File: src/rtl/pico_mips_pkg.sv
// rtl/pico_mips_pkg.sv - shared types for the picoMIPS I/O sequencer
package pico_mips_pkg;

   typedef enum logic [1:0] {
      IDLE     = 2'd0,
      IN_WAIT  = 2'd1,
      IN_WB    = 2'd2,
      OUT_WAIT = 2'd3
   } io_state_t;

endpackage

File: src/rtl/wait_timer.sv
// rtl/wait_timer.sv - saturating handshake wait counter with expiry flag
module wait_timer #(
   parameter int TimeoutCycles = 0
) (
   input  logic clk,
   input  logic n_reset,
   input  logic clear,
   input  logic enable,
   output logic expired
);

   localparam int CW = (TimeoutCycles > 0) ? $clog2(TimeoutCycles + 1) : 1;
   localparam logic [CW-1:0] CNT_MAX = CW'(TimeoutCycles);

   logic [CW-1:0] count;

   // count waiting cycles, holding at the limit so the value never wraps
   always_ff @(posedge clk or negedge n_reset) begin
      if (!n_reset) begin
         count <= '0;
      end else if (clear) begin
         count <= '0;
      end else if (enable && (count != CNT_MAX)) begin
         count <= count + CW'(1);
      end
   end

   // expiry is flagged during the last allowed waiting cycle itself
   generate
      if (TimeoutCycles == 0) begin : g_no_timeout
         assign expired = 1'b0;
      end else begin : g_timeout
         assign expired = enable && (count >= CW'(TimeoutCycles - 1));
      end
   endgenerate

endmodule

File: src/rtl/io_controller.sv
// rtl/io_controller.sv - STIN/LOUT valid/ready sequencer with PC stall
module io_controller
   import pico_mips_pkg::*;
#(
   parameter int N             = 8,
   parameter int InBusSz       = 10,
   parameter int TimeoutCycles = 0
) (
   input  logic               clk,
   input  logic               n_reset,
   input  logic               read_in,
   input  logic               write_out,
   input  logic [InBusSz-1:0] in_bus,
   input  logic               in_valid,
   output logic               in_ack,
   input  logic [N-1:0]       out_data,
   output logic [N-1:0]       out_bus,
   output logic               out_valid,
   input  logic               out_ready,
   output logic [N-1:0]       in_data,
   output logic               stall,
   output logic               reg_write_en,
   output logic               timeout
);

   io_state_t state;
   logic      timer_clear;
   logic      timer_enable;
   logic      expired;

   assign timer_clear  = (state == IDLE);
   assign timer_enable = (state == IN_WAIT) || (state == OUT_WAIT);

   wait_timer #(
      .TimeoutCycles(TimeoutCycles)
   ) u_wait_timer (
      .clk    (clk),
      .n_reset(n_reset),
      .clear  (timer_clear),
      .enable (timer_enable),
      .expired(expired)
   );

   // stall/ack/write decode; in_valid deliberately never reaches these, so an
   // in_valid arriving in the expiring cycle loses to the timeout
   always_comb begin
      stall        = 1'b0;
      in_ack       = 1'b0;
      reg_write_en = 1'b0;
      unique case (state)
         IDLE:     stall = read_in | write_out;
         IN_WAIT:  stall = !expired;
         IN_WB: begin
            in_ack       = 1'b1;
            reg_write_en = 1'b1;
         end
         OUT_WAIT: stall = !out_ready && !expired;
         default:  stall = 1'b0;
      endcase
   end

   // transfer sequencing with registered data/valid/timeout outputs
   always_ff @(posedge clk or negedge n_reset) begin
      if (!n_reset) begin
         state     <= IDLE;
         out_bus   <= '0;
         out_valid <= 1'b0;
         in_data   <= '0;
         timeout   <= 1'b0;
      end else begin
         unique case (state)
            IDLE: begin
               if (read_in) begin
                  state <= IN_WAIT;
               end else if (write_out) begin
                  out_bus   <= out_data;
                  out_valid <= 1'b1;
                  state     <= OUT_WAIT;
               end
            end
            IN_WAIT: begin
               if (expired) begin
                  timeout <= 1'b1;
                  state   <= IDLE;
               end else if (in_valid) begin
                  in_data <= N'(in_bus);
                  state   <= IN_WB;
               end
            end
            IN_WB: state <= IDLE;
            OUT_WAIT: begin
               if (out_ready) begin
                  out_valid <= 1'b0;
                  state     <= IDLE;
               end else if (expired) begin
                  timeout   <= 1'b1;
                  out_valid <= 1'b0;
                  state     <= IDLE;
               end
            end
            default: state <= IDLE;
         endcase
      end
   end

endmodule

File: config.mk
export PLATFORM = ihp-sg13g2
export DESIGN_NAME = io_controller
export DESIGN_NICKNAME = d
export VERILOG_FILES = /design/src/rtl/pico_mips_pkg.sv /design/src/rtl/wait_timer.sv /design/src/rtl/io_controller.sv
export SDC_FILE = /design/constraint.sdc
export NUM_CORES = 1
export LEC_CHECK = 0
export ABC_CLOCK_PERIOD_IN_PS = 800
export BUFFER_PORTS_ARGS = -buffer_cell sg13g2_buf_2
export CORE_AREA = 18 18 81 84
export DETAILED_ROUTE_END_ITERATION = 8
export DIE_AREA = 0 0 99 102
export PLACE_DENSITY = 0.72
export SETUP_SLACK_MARGIN = 0.3
export SLEW_MARGIN = 30
export SYNTH_ARGS = -nofsm -noshare
export SYNTH_HDL_FRONTEND = slang
export SYNTH_HIERARCHICAL = 1
export SYNTH_SLANG_ARGS = --single-unit
File: constraint.sdc
create_clock -name clk -period 0.8 [get_ports clk]
set_input_delay 0.24 -clock clk [delete_from_list [all_inputs] [get_ports clk]]
set_output_delay 0.24 -clock clk [all_outputs]
set_load 0.01 [all_outputs]
Word-level counts from Yosys, hierarchy flattened
Index checks and enable logic that the tools add are counted.
{"block": "word_totals", "ff_bits": 19, "inputBits": 24, "elab_cells": 32}
{"block": "op_classes", "eq_ne": 8, "muxes": 11, "bitwise": 2, "n_reduce_logical": 7}
{"operator": "$mux W2", "count": 4}
{"operator": "$ne A2 B2 Y1 const B", "count": 4}
{"operator": "$pmux W2 S4", "count": 1}
{"operator": "$reduce_and A3 Y1", "count": 2}
{"operator": "$eq A2 B2 Y1 const B", "count": 2}
{"operator": "$mux W1", "count": 4}
{"operator": "$reduce_and A4 Y1", "count": 1}
{"operator": "$ne A3 B3 Y1 const B", "count": 1}
{"operator": "$pmux W1 S3", "count": 1}
{"operator": "$eq A2 B1 Y1 const B", "count": 1}
{"operator": "$logic_not A2 Y1", "count": 1}
{"operator": "$pmux W1 S2", "count": 1}
{"operator": "$reduce_and A2 Y1", "count": 1}
{"operator": "$reduce_bool A2 Y1", "count": 1}
{"operator": "$logic_not A1 Y1", "count": 1}
{"operator": "$not A1 Y1", "count": 1}
{"operator": "$or A1 B1 Y1", "count": 1}

Longest topological paths before layout
Gate-level depths: netlist (run 1).
{"block": "logic_depth", "word_depth": 3, "ltp_mapped": 5, "depth_no_buf": 3}

Modules after synthesis
The synthesis (run 1) kept the hierarchy.
{"module": "io_controller", "instances": 1, "cells_each": 58, "area_each_um2": 1496.8, "seq_area_each_um2": 979.8}
{"module": "wait_timer", "instances": 1, "cells_each": 2, "area_each_um2": 14.5, "seq_area_each_um2": 0.0}

Worst setup path before layout (run 1)
No wires, ideal clock.
{"block": "synth_path", "kind": "in2reg", "from": "in in_valid", "to": "reg in_data[0]", "setup_time_ns": 0.122, "t_arrival_ns": 0.686, "setup_slack_ns": -0.008, "path_stages": 4, "path_buffers": 1, "cell_sequence": "nor2b_1 -> and2_1 -> buf_8 -> mux2_1"}
{"block": "synth_between", "elab_chain_cells": 1}
{"element": "start, declared", "line_no": "io_controller.sv:14", "rtl": "input logic in_valid,"}
{"element": "$reduce_and A2 Y1 (no source line)"}
{"element": "end signal, assigned", "line_no": "io_controller.sv:86", "rtl": "in_data <= N'(in_bus);"}
{"element": "end, declared", "line_no": "io_controller.sv:20", "rtl": "output logic [N-1:0] in_data,"}
Every way passes these cells.
A chain may end at the register's enable or synchronous reset.

Worst setup path in the final report (run 1)
{"block": "layout_path", "from": "reg state[0]", "to": "out stall"}
{"block": "layout_between", "elab_chain_cells": 2}
{"element": "start, declared", "line_no": "io_controller.sv:26", "rtl": "io_state_t state;"}
{"element": "start signal, assigned", "line_no": "io_controller.sv:65", "rtl": "state <= IDLE;"}
{"element": "start signal, assigned", "line_no": "io_controller.sv:74", "rtl": "state <= IN_WAIT;"}
{"element": "start signal, assigned", "line_no": "io_controller.sv:78", "rtl": "state <= OUT_WAIT;"}
{"element": "$eq A2 B2 Y1, or another cell as far along", "line_no": "io_controller.sv:50", "rtl": "unique case (state)"}
{"element": "$pmux W1 S3 *", "line_no": "io_controller.sv:50"}
{"element": "end, declared", "line_no": "io_controller.sv:21", "rtl": "output logic stall,"}
Mark *: on every way between the ends. The rest lies on a longest branch, timed or not.

==> results of run 1 <==
## critical path, delay by kind of cell, from the launching register on
family,cells,cell delay [ps]
buf+inv,1,80
flops,1,220
simple gates,3,230
## sequential cells by signal (all words and copies together) (netlist names)
| register | cells |
|---|---|
| in_data | 8 |
| out_bus | 8 |
| state | 2 |
| timeout | 1 |
| out_valid | 1 |
## kinds of logic (layout without fill, tap and decap cells)
group	Yosys count	after routing
flops	20	20
simple gates	15	15
mux	16	16
other cells	1	1
compound gates	3	3
buf+inv	5	92
## per-layer routing
metal | vias up | track usage | share of wire
Metal3 | 0 | 0.0673 | 0.37
Metal5 | - | 0 | 0
Metal2 | 285 | 0.130 | 0.63
Metal4 | 0 | 0 | 0
Metal1 | 390 | - | -
## worst max path at each step
stage,to,slack [ps],depth (start not counted)
after floorplan,in_data[0],20,4
after global placement,in_data[1],-80,5
after detailed placement,in_data[3],-100,5
after CTS,stall,-150,4
after global routing,stall,-220,4
final,stall,-150,4
## cell usage in the layout (no fill, tap or decap), types with 2 or more instances in the layout
cell type,count
buf_2,49
buf_1,36
dfrbpq_1,17
mux2_1,16
buf_8,6
nor2b_2,3
nand2_2,3
nand3b_1,3
dfrbpq_2,3
o21ai_1,2
## through the flow
stage | area (um^2) | cells
after floorplan | 1530 | 60
after global placement | 2000 | 110
after detailed placement | 2000 | 110
after CTS | 2260 | 140
after global routing | 2330 | 147
final | 2330 | 147
## area by class of cell
class | instances | area, um^2 | share of cell area
flip-flops and latches | 20 | 985 | 0.423
clock buffers | 8 | 67.1 | 0.0288
tie cells | 1 | 7.26 | 0.00311
multi-input cells | 34 | 486 | 0.209
inverters | 1 | 5.44 | 0.00233
repair buffers | 83 | 780 | 0.335
## what timing repair did
item                       4_1_cts  5_1_grt
setup endpoints to repair       40       40
setup buffers                   22        7
pin swaps                        4        4
resized for setup                5        5
## report_power, final
part	switching (uW)	internal, uW
sequential	143	1980
clock	207	166
combinational	533	870
total	883	3020
==> summary.txt, run 1 <==
Flow run
  • Max-cap violations: 0

Logic synthesis
  • Synthesized flop and latch total: 20
  • Syn Nets: 84
  • Compound-cell area share of the yosys netlist: 0.0192
  • Sequential share of the synthesized area: 0.648
  • Simple-gate area share of the yosys netlist: 0.0972
  • Mean Syn Cell Area: 25.2 um^2
  • Top post-synthesis cells by count: dfrbpq_1 (20), mux2_1 (16), nand2_1 (3), nand3b_1 (3)
  • Area contributors post-synth: dfrbpq_1 (65%), mux2_1 (19%), nand3b_1 (2.5%), buf_8 (1.6%), nand2_1 (1.4%)
  • Cell taking the most area after synthesis: dfrbpq_1
  • Yosys cell types: 18
  • Synth warnings: 4
  • Mux contribution to synthesized area: 0.192
  • Top cell type's share of synthesized area: 0.648
  • Most common cell in the synthesized netlist: dfrbpq_1
  • Post-Syn Instances: 60
  • Largest family of logic cells by synthesized area: multiplexers
  • Xor and xnor fraction of the mapped netlist area: 0
  • Top FF cell, synth: dfrbpq_1
  • Mapped cell area: 1510 um^2

CTS
  • CTS tree: built
  • Clock insertion delay at the later pin of the skew report: 190 ps
  • Clk buf depth: 2
  • Htree depth: 2
  • Clk root buf: buf_2
  • Clock sink count: 20
  • CTS Hold Buffers Added: 0
  • TritonCTS buffer count: 5
  • CTS clock-pin slew for the worst setup and hold paths: 60 ps

GRT
  • Vias in the first global route: 779
  • Largest net degree at the start of global routing: 9
  • GRT Util Overall: 0.0478
  • First-pass GRT wire length: 5.05 mm
  • Gr ovfl total: 0
  • Initial antenna violation count: 0

Power
  • Peak VDD IR: 10.8 mV
  • PD cells: 1670 nW/um^2
  • Leakage: 0.122 uW
  • Final Total Pwr: 3900 uW

Detailed routing
  • DRC: 0
  • Final WL: 3.17 mm
  • DR iter-0 viols: 26
  • Detailed Routing Iterations Pass 1: 4
  • DR vias: 675
  • Metal4 Wirelength: 0 um
  • Metal2 WL: 2.00 mm
  • DR WL/cell: 21.6 um
  • Routed Antenna Nets: 0
  • Routed wl Metal3: 1.17 mm
  • Vias per inst: 4.59

Worst setup path
  • WP data arrival: 710 ps
  • Critical path type: reg -> out
  • RR Startpoint: state[0]
  • Crit-path slowest cell: dfrbpq_2
  • Most used cell, CP: nand2_2
  • CP Cell Sequence: nor2b_2 > nand2_2 > nand2_2 > buf_2
  • Startpoint types: register
  • Reg2Reg Depth: 5
  • Req. time, crit path: 560 ps
  • Crit end category: output port
  • Reg2reg setup slack: -120 ps
  • Maximum fanout along the worst path: 4
  • Max stage delay on crit path: 220 ps
  • Worst R2R End: in_data[2]
  • Crit. Startpoint: state[0]

Timing
  • Max_slew headroom: 0.941
  • Worst-Margin Slew: 148 ps
  • Setup_tns: -1170 ps
  • Final worst slack: -148 ps
  • Post-route minimum period: 948 ps
  • Fin. max-slew vios: 0
  • Hold Slack: 237 ps
  • Count of final setup violators: 12
  • Fmax: 1.05 GHz
  • Max-fanout violation count: 0
  • Unrepaired setup endpoints after global routing: yes
  • Final Hold Violating Endpoints: 0
  • Clock Skews: 8.18 ps
  • Period utilization: 1.19

Die
  • Die height: 102 um
  • Placeable core region: 4010 um^2
  • Area of the die: 10100 um^2
  • Tap Count: 0
  • Starting Density: 0.377
  • # IOs: 45
  • Die Width: 99 um
  • FP Rows: 17

Final layout
  • Share of layout cells above drive strength 1: 0.449
  • Nets@finish: 170
  • Post-layout util: 0.581
  • Filler Cell Count: 221
  • Area growth from synthesis to final layout: 54.3%
  • Antenna diodes: 0

Hold path
  • HP Start: in_bus[5]
  • Hold endpoint: in_data[5]
  • Hold depth: 2
  • Worst min path class: in -> reg

Placed design
  • Dpl ws: -96.3 ps
  • RD Place Congestion: 0.500
  • Port bufs: 42
  • DP HPWL: 2.46 mm

Status
  • Failing checks: negative setup slack
  • Outcome: complete, but fails checks
No activity file was read; power rests on OpenSTA's default activity.
==> inputs of run 2 (changes only) <==
- SKIP_CTS_REPAIR_TIMING: not set -> 1
==> run 2 against run 1 <==
Utilization down 1.9 points. Critical path depth is the same. Sequential power rose by 2%. Via count is 8.1% lower. Highest routed layer unchanged. Count of clock-buffer cells in the layout stayed put. Sequential cell count did not move. The flow still finishes with violations (negative setup slack).
==> summary.txt, run 2 (synthesized netlist as in run 1, its figures left out) <==
Hold path
  • Hold endpoint: out_bus[2]
  • HP Start: out_data[2]
  • Worst min path class: in -> reg
  • Hold depth: 2

Placed design
  • RD Place Congestion: 0.500
  • Port bufs: 42
  • DP HPWL: 2.46 mm
  • Placed cell areas: 2000 um^2

Timing
  • Max-fanout violation count: 0
  • Post-route minimum period: 970 ps
  • Fmax: 1.03 GHz
  • Count of final setup violators: 11
  • Hold Slack: 240 ps
  • Fin. max-slew vios: 0
  • Final Hold Violating Endpoints: 0
  • Worst-Margin Slew: 151 ps
  • Max_slew headroom: 0.940
  • Clock Skews: 5.67 ps
  • Unrepaired setup endpoints after global routing: yes
  • Final worst slack: -170 ps
  • Period utilization: 1.21

Final layout
  • Commonest cells after routing, fill and taps aside: buf_2 (45), buf_1 (24), mux2_1 (16)
  • Top Registers: in_data x8, out_bus x8, state x2
  • Share of layout cells above drive strength 1: 0.489
  • Area growth from synthesis to final layout: 49.2%
  • Antenna diodes: 0
  • Commonest non-fill, non-tap cell in the layout: buf_2
  • Design area: 2260 um^2
  • Nets@finish: 156

Worst setup path
  • CP Cell Sequence: nor2b_2 > nand2_2 > nand2_2 > buf_2
  • Crit-path slowest cell: dfrbpq_2
  • Critical path type: reg -> out
  • Req. time, crit path: 560 ps
  • Maximum fanout along the worst path: 4
  • WP data arrival: 730 ps
  • Most used cell, CP: nand2_2
  • Max stage delay on crit path: 220 ps
  • Worst R2R End: in_data[7]
  • Crit end category: output port
  • RR Startpoint: state[0]
  • Crit path max-delay family: simple AND/OR/NAND/NOR gates
  • Startpoint types: register
  • WP buf/inv: 1
  • Reg2reg setup slack: -70 ps
  • Reg2Reg Depth: 4

Die
  • Placeable core region: 4010 um^2
  • Tap Count: 0
  • # IOs: 45
  • Die Width: 99 um
  • Starting Density: 0.377
  • Die height: 102 um
  • FP Rows: 17
  • Area of the die: 10100 um^2

GRT
  • Largest net degree at the start of global routing: 9
  • Gr ovfl total: 0
  • GRT Util Overall: 0.0452
  • Vias in the first global route: 682
  • First-pass GRT wire length: 4.69 mm
  • Initial antenna violation count: 0

Detailed routing
  • Detailed Routing Iterations Pass 1: 3
  • Final WL: 3.10 mm
  • DR vias: 620
  • Vias per inst: 4.66
  • DR WL/cell: 23.3 um
  • Routed wl Metal3: 1.11 mm
  • DR iter-0 viols: 38
  • Metal2 WL: 1.99 mm
  • Routed Antenna Nets: 0
  • Metal4 Wirelength: 0 um
  • DRC: 0

CTS
  • Clock insertion delay at the later pin of the skew report: 190 ps
  • Clk buf depth: 2
  • CTS clock-pin slew for the worst setup and hold paths: 60 ps
  • Clk root buf: buf_2
  • Htree depth: 2
  • Clock sink count: 20
  • CTS tree: built
  • TritonCTS buffer count: 5

Status
  • Failing checks: negative setup slack
  • Outcome: complete, but fails checks

Power
  • PD cells: 1720 nW/um^2
  • Final Total Pwr: 3870 uW
  • Peak VDD IR: 13.4 mV
  • Leakage: 0.125 uW

Flow run
  • Max-cap violations: 0
run 2: metrics by stage:
step	cells	setup slack, ps	TNS [ps]	utilization
after global placement	110	-84.9	-660	0.499
after detailed placement	110	-96.3	-754	0.499
after global routing	133	-242	-1670	0.562
final	133	-170	-799	0.562
after CTS	118	-193	-627	0.515
after floorplan	60	16.9	0	-
run 2: worst reg2reg max path, stage delays in order, from the launching register on:
cell and delay (ps):
dfrbpq_2 220, nor2b_2 140, and2_1 140, buf_2 110, mux2_1 160
run 2: how the worst max path moves through the flow:
stage / from / endpoint / cells past startpoint
CTS: state[0] / stall / 4
floorplan: in_valid / in_data[0] / 4
global placement: in_valid / in_data[1] / 5
finish: state[0] / stall / 4
detailed placement: in_valid / in_data[3] / 5
global route: state[0] / stall / 4
run 2: layout make-up:
type	instances	area (um^2)
timing repair buffer	69	704
tie	1	7.26
multi-input combinational	34	481
fill	231	1750
clock buffer	8	67.1
sequential	20	991
inverter	1	5.44
run 2: routing by layer:
metal | part of all wire | track usage | vias to the layer above
Metal4 | 0 | 0 | 0
Metal2 | 0.64 | 0.123 | 260
Metal5 | 0 | 0 | -
Metal3 | 0.36 | 0.0639 | 0
Metal1 | - | - | 360
run 2: power breakdown:
group	switching (uW)	internal, uW	total [uW]
clock network	204	166	370
registers	167	2000	2160
logic	483	859	1340
